`src/rtl/user_obi_sample_mover.sv`:
```
// User-domain OBI manager: copies a programmed number of 32-bit words from a
// source to a destination address. Each word is one read followed by one
// write. Transfers can optionally be paced by a one-cycle sample tick.
module user_obi_sample_mover #(
    parameter int unsigned AddrWidth = 32,
    parameter int unsigned DataWidth = 32,
    parameter int unsigned IdWidth   = 1,
    parameter int unsigned CntWidth  = 16
) (
    input  logic                 clk_i,
    input  logic                 rst_ni,
    input  logic                 start_i,
    input  logic [AddrWidth-1:0] src_addr_i,
    input  logic [AddrWidth-1:0] dst_addr_i,
    input  logic                 src_inc_i,
    input  logic                 dst_inc_i,
    input  logic [CntWidth-1:0]  count_i,
    input  logic                 pace_en_i,
    input  logic                 tick_i,
    output logic                 busy_o,
    output logic                 done_o,
    output logic                 err_o,
    output logic                 overrun_o,
    output logic [CntWidth-1:0]  xfer_cnt_o,
    output logic                 obi_req_o,
    input  logic                 obi_gnt_i,
    output logic [AddrWidth-1:0] obi_addr_o,
    output logic                 obi_we_o,
    output logic [3:0]           obi_be_o,
    output logic [DataWidth-1:0] obi_wdata_o,
    output logic [IdWidth-1:0]   obi_aid_o,
    input  logic                 obi_rvalid_i,
    input  logic [DataWidth-1:0] obi_rdata_i,
    input  logic [IdWidth-1:0]   obi_rid_i,
    input  logic                 obi_err_i
);

    typedef enum logic [2:0] {
        IDLE,
        WAIT_TICK,
        RD_REQ,
        RD_RSP,
        WR_REQ,
        WR_RSP,
        DONE
    } state_e;

    state_e               state_q;
    logic [AddrWidth-1:0] src_q;
    logic [AddrWidth-1:0] dst_q;
    logic [AddrWidth-1:0] src_next;
    logic [AddrWidth-1:0] dst_next;
    logic                 src_inc_q;
    logic                 dst_inc_q;
    logic                 pace_q;
    logic                 tick_pending_q;
    logic [CntWidth-1:0]  rem_q;
    logic                 unused_inputs;

    // Word addresses after the current word completes; wrap silently.
    assign src_next = src_inc_q ? src_q + AddrWidth'(4) : src_q;
    assign dst_next = dst_inc_q ? dst_q + AddrWidth'(4) : dst_q;

    // Single outstanding transaction, so the ID is constant and rid is unchecked.
    assign obi_aid_o     = '0;
    assign unused_inputs = ^{src_addr_i[1:0], dst_addr_i[1:0], obi_rid_i};

    // Transfer FSM with registered status and OBI request outputs.
    always_ff @(posedge clk_i or negedge rst_ni) begin
        if (!rst_ni) begin
            state_q        <= IDLE;
            src_q          <= '0;
            dst_q          <= '0;
            src_inc_q      <= 1'b0;
            dst_inc_q      <= 1'b0;
            pace_q         <= 1'b0;
            tick_pending_q <= 1'b0;
            rem_q          <= '0;
            busy_o         <= 1'b0;
            done_o         <= 1'b0;
            err_o          <= 1'b0;
            overrun_o      <= 1'b0;
            xfer_cnt_o     <= '0;
            obi_req_o      <= 1'b0;
            obi_addr_o     <= '0;
            obi_we_o       <= 1'b0;
            obi_be_o       <= '0;
            obi_wdata_o    <= '0;
        end else begin
            done_o <= 1'b0;

            // A tick arriving while the engine is not waiting is queued one deep.
            if (busy_o && tick_i && (state_q != WAIT_TICK)) begin
                if (tick_pending_q) begin
                    overrun_o <= 1'b1;
                end
                tick_pending_q <= 1'b1;
            end

            case (state_q)
                IDLE: begin
                    if (start_i) begin
                        src_q          <= {src_addr_i[AddrWidth-1:2], 2'b00};
                        dst_q          <= {dst_addr_i[AddrWidth-1:2], 2'b00};
                        src_inc_q      <= src_inc_i;
                        dst_inc_q      <= dst_inc_i;
                        pace_q         <= pace_en_i;
                        rem_q          <= count_i;
                        xfer_cnt_o     <= '0;
                        err_o          <= 1'b0;
                        overrun_o      <= 1'b0;
                        tick_pending_q <= 1'b0;
                        busy_o         <= 1'b1;
                        if (count_i == '0) begin
                            state_q <= DONE;
                            done_o  <= 1'b1;
                        end else if (pace_en_i) begin
                            state_q <= WAIT_TICK;
                        end else begin
                            state_q    <= RD_REQ;
                            obi_req_o  <= 1'b1;
                            obi_we_o   <= 1'b0;
                            obi_be_o   <= '1;
                            obi_addr_o <= {src_addr_i[AddrWidth-1:2], 2'b00};
                        end
                    end
                end

                WAIT_TICK: begin
                    if (tick_pending_q || tick_i) begin
                        // Consuming a pending tick while a fresh one arrives keeps the fresh one queued.
                        tick_pending_q <= tick_pending_q & tick_i;
                        state_q        <= RD_REQ;
                        obi_req_o      <= 1'b1;
                        obi_we_o       <= 1'b0;
                        obi_be_o       <= '1;
                        obi_addr_o     <= src_q;
                    end
                end

                RD_REQ: begin
                    if (obi_gnt_i) begin
                        obi_req_o <= 1'b0;
                        state_q   <= RD_RSP;
                    end
                end

                RD_RSP: begin
                    if (obi_rvalid_i) begin
                        obi_wdata_o <= obi_rdata_i;
                        if (obi_err_i) begin
                            err_o   <= 1'b1;
                            done_o  <= 1'b1;
                            state_q <= DONE;
                        end else begin
                            state_q    <= WR_REQ;
                            obi_req_o  <= 1'b1;
                            obi_we_o   <= 1'b1;
                            obi_be_o   <= '1;
                            obi_addr_o <= dst_q;
                        end
                    end
                end

                WR_REQ: begin
                    if (obi_gnt_i) begin
                        obi_req_o <= 1'b0;
                        state_q   <= WR_RSP;
                    end
                end

                WR_RSP: begin
                    if (obi_rvalid_i) begin
                        if (obi_err_i) begin
                            err_o   <= 1'b1;
                            done_o  <= 1'b1;
                            state_q <= DONE;
                        end else begin
                            xfer_cnt_o <= xfer_cnt_o + CntWidth'(1);
                            src_q      <= src_next;
                            dst_q      <= dst_next;
                            rem_q      <= rem_q - CntWidth'(1);
                            if (rem_q == CntWidth'(1)) begin
                                done_o  <= 1'b1;
                                state_q <= DONE;
                            end else if (pace_q) begin
                                state_q <= WAIT_TICK;
                            end else begin
                                state_q    <= RD_REQ;
                                obi_req_o  <= 1'b1;
                                obi_we_o   <= 1'b0;
                                obi_be_o   <= '1;
                                obi_addr_o <= src_next;
                            end
                        end
                    end
                end

                DONE: begin
                    busy_o  <= 1'b0;
                    state_q <= IDLE;
                end

                default: begin
                    state_q <= IDLE;
                end
            endcase
        end
    end

endmodule

```
`config.mk`:
```
export PLATFORM = ihp-sg13g2
export DESIGN_NAME = user_obi_sample_mover
export DESIGN_NICKNAME = d
export VERILOG_FILES = /design/src/rtl/user_obi_sample_mover.sv
export SDC_FILE = /design/constraint.sdc
export NUM_CORES = 1
export LEC_CHECK = 0
export ABC_AREA = 1
export BUFFER_PORTS_ARGS = -buffer_cell sg13g2_buf_2
export CORE_MARGIN = 20
export CORE_UTILIZATION = 50
export DETAILED_ROUTE_END_ITERATION = 6
export GPL_TIMING_DRIVEN = 0
export PLACE_DENSITY = 0.75
export SKIP_LAST_GASP = 1
export SYNTH_ARGS = -nofsm -noshare
export SYNTH_HDL_FRONTEND = slang
export SYNTH_SLANG_ARGS = --single-unit
```
`constraint.sdc`:
```
create_clock -name clk_i -period 2.5 [get_ports clk_i]
set_input_delay 0 -clock clk_i [delete_from_list [all_inputs] [get_ports clk_i]]
set_output_delay 0 -clock clk_i [all_outputs]
set_load 0.03 [all_outputs]
```
Yosys cells after proc, flatten, opt, wreduce, memory -nomap -nowiden
Cells that the tools add are included.
- $add $sub $neg: 4
- equality and inequality tests: 24
- multiplexer cells: 96
- bitwise gates (word level): 1
- reduce and logical (&&, ||, !) cells: 21
- operator list (kind ; count):
    $mux 32 ; 18
    $pmux 32 s2 ; 2
    $pmux 32 s4 ; 1
    $mux 16 ; 6
    $add 32x3->32 const B ; 2
    $pmux 16 s2 ; 2
    $mux 4 ; 10
    $mux 1 ; 37
    $mux 3 ; 9
    $ne 2x2->1 const B ; 13
    $pmux 3 s6 ; 1
    $add 16x1->16 const B ; 1
    $eq 16x1->1 const B ; 1
    $logic_not 16->1 ; 1
    $pmux 4 s4 ; 1
    $sub 16x1->16 const B ; 1
    $reduce_and 12->1 ; 1
    $reduce_and 11->1 ; 1
    $eq 3x3->1 const B ; 3
    $reduce_and 4->1 ; 2
    $eq 3x2->1 const B ; 2
    $mux 2 ; 3
    $ne 2x1->1 const B ; 3
    $pmux 1 s2 ; 3
    other kinds (16) ; 22
- flip-flop bits (word level): 177
- logic and storage cells: 164

Longest topological paths before layout
Gate-level depths: netlist (run 1).
- depth after elaboration: 7
- mapped depth: 19
- depth with buffers taken out: 18

Least setup slack after synthesis (run 1)
No wires, ideal clock.
- kind: register -> register
- from: register dst_q[2]
- to: register dst_q[29]
- arrival: 1.872 ns
- slack: 0.506 ns
- cell stages (with the launch flop): 17
- period minus slack after synthesis: 1.994 ns
- path through: dfrbpq_1 nand2_2 nor3_2 nand4_1 nor3_2 nand4_1 nor3_2 nand4_1 buf_4 nor3_2 nand4_1 buf_4 nor3_2 nand3_1 nand2_1 nand3_1 a21oi_1
- cells in the longest elaborated chain, start to end: 5
- ends and longest elaborated chain (what ; RTL line ; text):
    from (decl) ; 50 ; logic [AddrWidth-1:0] dst_q;
    from (signal assigned) ; 104 ; dst_q <= {dst_addr_i[AddrWidth-1:2], 2'b00};
    from (signal assigned) ; 181 ; dst_q <= dst_next;
    $add 32x3->32 ; 62 ; assign dst_next = dst_inc_q ? dst_q + AddrWidth'(4) : dst_q;
    $mux 32 ; 62 ;
    $mux 32 ; 174 ; if (obi_err_i) begin
    $mux 32 ; 173 ; if (obi_rvalid_i) begin
    $pmux 32 s2 ; 100 ; case (state_q)
No other way between the ends. The select of a mux whose other input is x is not followed.
A chain may end at the register's enable or synchronous reset.

Worst setup path after layout (run 1)
- from: register dst_q[2]
- to: register dst_q[31]
Same word-level chain as after synthesis.

==> metrics.md, run 1 <==
| Metric | Value |
|---|---|
| Per-cell via count in the routed design | 6.47 |
| Setup slack after placement | -0.241 ns |
| Clock tree from TritonCTS | built |
| Number of antenna violations at the first check in global routing | 0 |
| Netlist area before placement | 0.0162 mm^2 |
| Number of max-cap violations | 0 |
| Aggregate global-route resource usage | 0.133 |
| Number of hold violations in the final report | 0 |
| Vertical die dimension | 220 um |
| Remaining Overflow, GRT | 0 |
| Count of final setup violators | 0 |
| Final antenna-violating net count | 0 |
| Clock Sinks | 169 |
| Number of tap instances | 0 |
| Clock root buffer | sg13g2_buf_8 |
| Shortest clock period the worst path allows after layout | 2.49 ns |
| Count of synthesis-stage warnings from yosys | 1 |
| Power density over the cells | 605 mW/mm^2 |
| CTS clk-pin slew, worst paths | 0.03 ns |
| Critical path data required time | 2.75 ns |
| Die Outline Area | 0.0484 mm^2 |
| Die Span X | 220 um |
| Category of the worst setup path launch point | register |
| Post-Place Cells | 1,334 |
| WS Path Type | register to register |
| Number of port buffers | 207 |
| Period utilization | 0.994 |
| Synthesized netlist net count | 1,171 |
| Area taken by multi-input logic gates | 0.00674 mm^2 |
| Fraction of layout instances using a drive strength above 1 | 0.193 |
| End of the worst hold path | obi_req_o |
| Metal4 routed wirelength | 3330 um |
| Start point of the critical path | dst_q[2] |
| Total number of vias | 10.1k |
| Worst min-delay path category | input pin to register |
| Max frequency | 402 MHz |
| Worst-case setup margin in the final layout | 0.0146 ns |
| Rel. slew slack | 0.886 |
| Hold path start | obi_rvalid_i |
| Leakage power | 737 nW |
| Number of violations reported at the end of detailed-routing iteration 0 | 793 |
| Mean Syn Cell Area | 15.5 um^2 |
| Deepest clock path buffer count | 3 |
| Starting utilization of the core area | 0.519 |
| Total iterations of the first detailed-routing run | 5 |
| Number of slew-limit violations in the final report | 0 |
| Unique cell type count in the Yosys netlist | 30 |
| Wl on Metal2 | 24,000 um |
| Unrepaired setup endpoints after global routing | true |
| Wire length after detailed routing | 50,400 um |
| Post-layout instance count excluding filler cells | 1,557 |
| Maximum number of pins on one net before global-route repair | 17 |
| Inserted Clock Buffers | 49 |
| Most frequently used flop master after synthesis | sg13g2_dfrbpq_1 |
| Later-pin clock latency in the skew report | 0.37 ns |
| Final nets | 1,673 |
| Number of max-fanout violations in the final report | 1 |
| Register bit total from synthesis | 169 |
| Estimated wirelength of the detail-placed design | 36,100 um |
| Maximum fanout along the worst path | 4 |
| Drc violations | 0 |
| Average wire length per cell after detail routing | 32.4 um |
| Filler Cell Count | 1,346 |
| Most used cells in the layout excluding fill and tap cells | sg13g2_buf_2, sg13g2_buf_1, sg13g2_dfrbpq_1 |
| Row Count | 46 |
| Global-route wire length before repair | 72,400 um |
| Cells after Synth | 1,048 |
| Origin of the critical flop-to-flop path | dst_q[2] |
| Data arrival time at the worst-slack endpoint | 2.74 ns |
| Crit Reg-Reg Endpoint | dst_q[31] |
| Number of H-tree branching levels | 5 |
| Worst Setup End Kind | register |
| Part of the Yosys area used for sequential elements | 0.511 |
| Most common cell after layout, fill and taps aside | sg13g2_buf_2 |
| Clock Skews | 0.00647 ns |
| Instance count along the most critical hold path | 6 |
| Register-to-register setup slack | 0.01 ns |
| Core Region | 0.0312 mm^2 |
| Max rail drop VDD | 25.6 mV |
| Measured slew at the worst slew-check pin | 0.285 ns |
| Storage cell area | 0.00829 mm^2 |
| Metal3 Wirelength | 23,000 um |
| Outcome | finished with violations |
| Violated checks | fanout limit |
| Depth of the most critical reg-to-reg path | 19 |
| Weighted congestion at the end of routability-driven global placement | 0.609 |
| Vias in the first global route | 9,658 |
| Layout Area Growth over Synthesis | 39.3% |
| Antenna diode instance count | 0 |
| Number of top-level design ports | 214 |
## report_power, final
part           internal (mW)  switching (mW)
Sequential              5.34           0.536
Combinational           1.78            3.15
Clock                   1.91           0.927
Total                   9.03            4.61
## synthesized netlist by cell type (5+ instances only)
master | number | area [um^2]
sg13g2_mux2_1 | 41 | 744
sg13g2_and3_1 | 11 | 140
sg13g2_xnor2_1 | 8 | 116
sg13g2_o21ai_1 | 93 | 844
sg13g2_nor2_2 | 6 | 65.3
sg13g2_dfrbpq_1 | 169 | 8280
sg13g2_nor3_2 | 5 | 81.6
sg13g2_a221oi_1 | 9 | 131
sg13g2_nor2_1 | 69 | 501
sg13g2_a21o_1 | 14 | 178
sg13g2_nand3_1 | 51 | 463
sg13g2_and2_1 | 5 | 45.4
sg13g2_a21oi_1 | 63 | 572
sg13g2_nor2b_1 | 11 | 99.8
sg13g2_buf_1 | 57 | 414
sg13g2_inv_1 | 130 | 708
sg13g2_nand2b_1 | 19 | 172
sg13g2_nand4_1 | 19 | 207
sg13g2_nor4_1 | 19 | 207
sg13g2_nand2_1 | 132 | 958
sg13g2_a22oi_1 | 84 | 911
sg13g2_nand2_2 | 5 | 54.4
sg13g2_nor3_1 | 15 | 136
## per-stage QoR
| stage | hold WS [ns] | util | instance area, um^2 | power (mW) | setup TNS (ns) |
|---|---|---|---|---|---|
| 2_1_floorplan | 0.0829 | - | 16200 | 8.54 | 0 |
| 3_3_place_gp | 0.172 | 0.579 | 18100 | 10.1 | -0.287 |
| 3_5_place_dp | 0.172 | 0.597 | 18600 | 10.4 | -1.92 |
| 4_1_cts | 0.0654 | 0.712 | 22200 | 13.4 | -0.00407 |
| 5_1_grt | 0.108 | 0.723 | 22600 | 14.2 | -0.985 |
| 6_report | 0.122 | 0.723 | 22600 | 13.6 | 0 |
## state kept, by name, indices dropped and copies added (netlist names), 3 cells and up
signal and count:
xfer_cnt_o 16, rem_q 16, src_q 30, dst_q 30
obi_wdata_o 32, state_q 3, obi_addr_o 31
## per-layer routing
metal,global-route usage,vias up,share of wire
Metal2,0.324,4840,0.48
Metal5,0,-,0.0017
Metal3,0.215,479,0.46
Metal1,-,4740,-
Metal4,0.00595,18,0.066
## how the worst max path moves through the flow
stage | endpoint | depth (start not counted)
final | dst_q[31] | 19
after global routing | dst_q[31] | 19
after CTS | dst_q[5] | 16
after detailed placement | dst_q[5] | 16
after global placement | obi_addr_o[31] | 15
after floorplan | dst_q[29] | 16
## logic make-up (layout without fill, tap and decap cells)
logic type	Yosys count	in the layout	share of synthesized area
xor gates and xnor gates	8	8	0.00717
DFF	169	169	0.511
AOI/OAI and AO/OA	263	263	0.163
and+or+nand+nor	372	372	0.197
other	1	1	0.000448
buffers and inverters	194	703	0.0751
muxes	41	41	0.0459
## worst max-delay path, stage by stage (launching register included)
cell             delay, ns
sg13g2_dfrbpq_2       0.20
sg13g2_nand2_2        0.08
sg13g2_nor3_2         0.14
sg13g2_nand4_1        0.22
sg13g2_nor3_2         0.18
sg13g2_nand4_1        0.13
sg13g2_buf_2          0.12
sg13g2_nor3_2         0.12
sg13g2_nand4_1        0.13
sg13g2_buf_4          0.11
sg13g2_nor3_2         0.13
sg13g2_nand4_1        0.13
sg13g2_buf_4          0.11
sg13g2_nor3_2         0.13
sg13g2_buf_1          0.13
sg13g2_nand3_1        0.08
sg13g2_nand2_1        0.05
sg13g2_nand3_1        0.07
sg13g2_nand2_1        0.05
sg13g2_nand2_1        0.04
## area by class of cell
| cell class | count | share of cell area |
|---|---|---|
| Inverter | 130 | 0.0317 |
| Buffer | 64 | 0.0225 |
| Tie cell | 1 | 0.000322 |
| Clock buffer | 49 | 0.0667 |
| Sequential cell | 169 | 0.367 |
| Timing Repair Buffer | 451 | 0.211 |
| Multi-Input combinational cell | 684 | 0.298 |
| Clock inverter | 9 | 0.00217 |
## repair_timing
action / 4_1_cts / 5_1_grt
gates resized for setup: 5 / 14
setup buffers: 2 / 42
hold buffers: 121 / 0
endpoints found under the hold margin: 150 / 0
endpoints found under the setup margin: 13 / 40
pin swaps: 2 / 27
No activity file was read; power rests on OpenSTA's default activity.
==> inputs of run 2 (changes only) <==
--- a/config.mk
+++ b/config.mk
@@ -5,13 +5,12 @@
 export SDC_FILE = /design/constraint.sdc
 export NUM_CORES = 1
 export LEC_CHECK = 0
-export ABC_AREA = 1
 export BUFFER_PORTS_ARGS = -buffer_cell sg13g2_buf_2
 export CORE_MARGIN = 20
 export CORE_UTILIZATION = 50
 export DETAILED_ROUTE_END_ITERATION = 6
 export GPL_TIMING_DRIVEN = 0
-export PLACE_DENSITY = 0.75
+export PLACE_DENSITY = 0.74
 export SKIP_LAST_GASP = 1
 export SYNTH_ARGS = -nofsm -noshare
 export SYNTH_HDL_FRONTEND = slang
==> run 2 against run 1 <==
  * Utilization is 4.6 points lower
  * Register-to-register slack better by 0.15 ns
  * Fmax is 6.2% higher
  * Global-route usage hardly changed
  * Power is 4.0% higher
  * Combinational power is 11% higher
  * Final cell count is 3.6% higher
  * Setup slack better by 0.15 ns
  * Die area is 12% higher
  * Largest cell class is now multi-input combinational cells
  * Clock power hardly changed
  * The run still ends with fanout limit unresolved
==> metrics.md, run 2 <==
| Metric | Value |
|---|---|
| Outcome | finished with violations |
| Violated checks | fanout limit |
| Wire length after detailed routing | 55,600 um |
| Clock Sinks | 169 |
| Category of the worst setup path launch point | register |
| Post-Layout Inst Area | 0.0246 mm^2 |
| Number of violations reported at the end of detailed-routing iteration 0 | 1,002 |
| Most used cells in the layout excluding fill and tap cells | sg13g2_buf_2, sg13g2_dfrbpq_1, sg13g2_buf_1 |
| Clock root buffer | sg13g2_buf_8 |
| Vertical die dimension | 233 um |
| Period utilization | 0.936 |
| Register-to-register setup slack | 0.16 ns |
| Min Hold Slack | 0.0434 ns |
| Die Outline Area | 0.0541 mm^2 |
| Core Region | 0.0363 mm^2 |
| Row Count | 50 |
| Average wire length per cell after detail routing | 34.5 um |
| Count leader, synth | sg13g2_dfrbpq_1 |
| Mean Syn Cell Area | 16.3 um^2 |
| Top-area cell type share of the netlist area | 0.447 |
| Count of final setup violators | 0 |
| Uppermost signal routing layer after detailed routing | Metal5 |
| Largest Register | obi_wdata_o |
| Area taken by multi-input logic gates | 0.00855 mm^2 |
| Maximum fanout along the worst path | 8 |
| Number of tap instances | 0 |
| Later-pin clock latency in the skew report | 0.38 ns |
| WS Path Type | register to register |
| Fraction of layout instances using a drive strength above 1 | 0.205 |
| Remaining Overflow, GRT | 0 |
| Post-route setup TNS | 0 ns |
| Drc violations | 0 |
| Vias in the first global route | 10.7k |
| Placed standard-cell area | 0.0211 mm^2 |
| Rel. slew slack | 0.800 |
| Metal4 routed wirelength | 4000 um |
| Number of max-cap violations | 0 |
| Metal3 Wirelength | 25,700 um |
| Layout Area Growth over Synthesis | 32.5% |
| Worst Setup End Kind | register |
| Synthesized netlist net count | 1,261 |
| Unrepaired setup endpoints after global routing | false |
| Number of port buffers | 206 |
| Overall power of the completed layout | 14.2 mW |
| Global-route wire length before repair | 81,800 um |
| Estimated wirelength of the detail-placed design | 41,600 um |
| Final Util | 0.677 |
| Number of antenna violations at the first check in global routing | 0 |
| Storage cell area | 0.00828 mm^2 |
| Ranking of synthesized cells by area | sg13g2_dfrbpq_1, sg13g2_mux2_1, sg13g2_o21ai_1 |
| Wl on Metal2 | 25,700 um |
| Starting utilization of the core area | 0.511 |
| Post-layout instance count excluding filler cells | 1,613 |
| Filler Cell Count | 1,677 |
| Part of the Yosys area used for sequential elements | 0.447 |
| Maximum number of pins on one net before global-route repair | 17 |
| Clock Skews | 0.00962 ns |
| Number of top-level design ports | 214 |
| CTS clk-pin slew, worst paths | 0.03 ns |
| Number of H-tree branching levels | 5 |
| Shortest clock period the worst path allows after layout | 2.34 ns |
| Max rail drop VDD | 9.26 mV |
| Setup slack after placement | 0.255 ns |
| Weighted congestion at the end of routability-driven global placement | 0.570 |
| Netlist area before placement | 0.0185 mm^2 |
| Final nets | 1,729 |
| Cells after Synth | 1,138 |
| Total number of vias | 10.9k |
| Power density over the cells | 578 mW/mm^2 |
| Number of hold violations in the final report | 0 |
| Die Span X | 233 um |
| Most frequently used flop master after synthesis | sg13g2_dfrbpq_1 |
| Worst min-delay path category | input pin to register |
| Number of flip-flops under the largest register name | 32 |
| Register bit total from synthesis | 169 |
| Clock tree from TritonCTS | built |
| Post-Place Cells | 1,437 |
| Inserted Clock Buffers | 49 |
| Worst-case setup margin in the final layout | 0.160 ns |
| Synth top cells by count | sg13g2_dfrbpq_1, sg13g2_o21ai_1, sg13g2_mux2_1, sg13g2_nand2_1, sg13g2_a21oi_1 |
| Data arrival time at the worst-slack endpoint | 2.58 ns |
| Deepest clock path buffer count | 3 |
| Max frequency | 427 MHz |
| Number of setup buffers added after CTS | 0 |
| Per-cell via count in the routed design | 6.78 |
| Regs by FF count | obi_wdata_o: 32 flops, obi_addr_o: 31 flops |
| Aggregate global-route resource usage | 0.133 |
| Antenna diode instance count | 0 |
| Total iterations of the first detailed-routing run | 5 |
| Critical path data required time | 2.74 ns |
| Cell taking the most area after synthesis | sg13g2_dfrbpq_1 |
| Number of slew-limit violations in the final report | 0 |
| Number of max-fanout violations in the final report | 1 |
| Unique cell type count in the Yosys netlist | 36 |
| Count of synthesis-stage warnings from yosys | 1 |
| Final antenna-violating net count | 0 |
| Leakage power | 947 nW |
| Measured slew at the worst slew-check pin | 0.500 ns |
| Most common cell after layout, fill and taps aside | sg13g2_buf_2 |
-- run 2: power breakdown --
part           switching (mW)  internal (mW)
clock                   0.945           1.91
combinational            2.99           2.46
sequential              0.569           5.32
-- run 2: path summary, 6_finish.rpt --
path,start,endpoint,cells after the start
worst min register to register,obi_we_o,obi_we_o,2
worst min-delay path,obi_rvalid_i,rem_q[2],4
max in group asynchronous,rst_ni,src_q[19],7
worst max register to register,state_q[1],src_q[5],12
min in group asynchronous,rst_ni,xfer_cnt_o[3],3
worst max-delay path,state_q[1],src_q[5],12
-- run 2: timing repair --
action | in CTS | in global routing
setup endpoints to repair | 0 | 2
hold endpoints to repair | 144 | 0
gates resized for setup | 0 | 2
hold buffers | 118 | 0
-- run 2: critical path, stage by stage, from the launching register on --
cell and delay [ns]:
sg13g2_dfrbpq_1 0.18, sg13g2_buf_8 0.07, sg13g2_buf_1 0.14, sg13g2_nand2b_1 0.23
sg13g2_nor2_1 0.09, sg13g2_buf_2 0.10, sg13g2_buf_1 0.20, sg13g2_buf_2 0.16
sg13g2_buf_1 0.24, sg13g2_buf_1 0.23, sg13g2_buf_1 0.31, sg13g2_a21oi_1 0.14
sg13g2_o21ai_1 0.11
-- run 2: logic make-up after synthesis --
| family | synth area share |
|---|---|
| AOI/OAI and AO/OA | 0.166 |
| xor gates and xnor gates | 0.0274 |
| buffers and inverters | 0.0920 |
| DFF | 0.447 |
| muxes | 0.0852 |
| other | 0.000392 |
| and+or+nand+nor | 0.183 |
-- run 2: final cells by class --
| class | count | area share |
|---|---|---|
| plain buffers | 124 | 0.0567 |
| clock buffers | 49 | 0.0612 |
| clock inverters | 9 | 0.00199 |
| inverters | 57 | 0.0127 |
| multi-input cells | 787 | 0.348 |
| flip-flops and latches | 169 | 0.337 |
| tie cells | 1 | 0.000295 |
| repair buffers | 417 | 0.182 |
-- run 2: layer usage --
| metal | vias to the layer above | GRT usage |
|---|---|---|
| Metal1 | 5134 | - |
| Metal2 | 5172 | 0.319 |
| Metal3 | 610 | 0.219 |
| Metal4 | 22 | 0.00378 |
| Metal5 | - | 0.000828 |
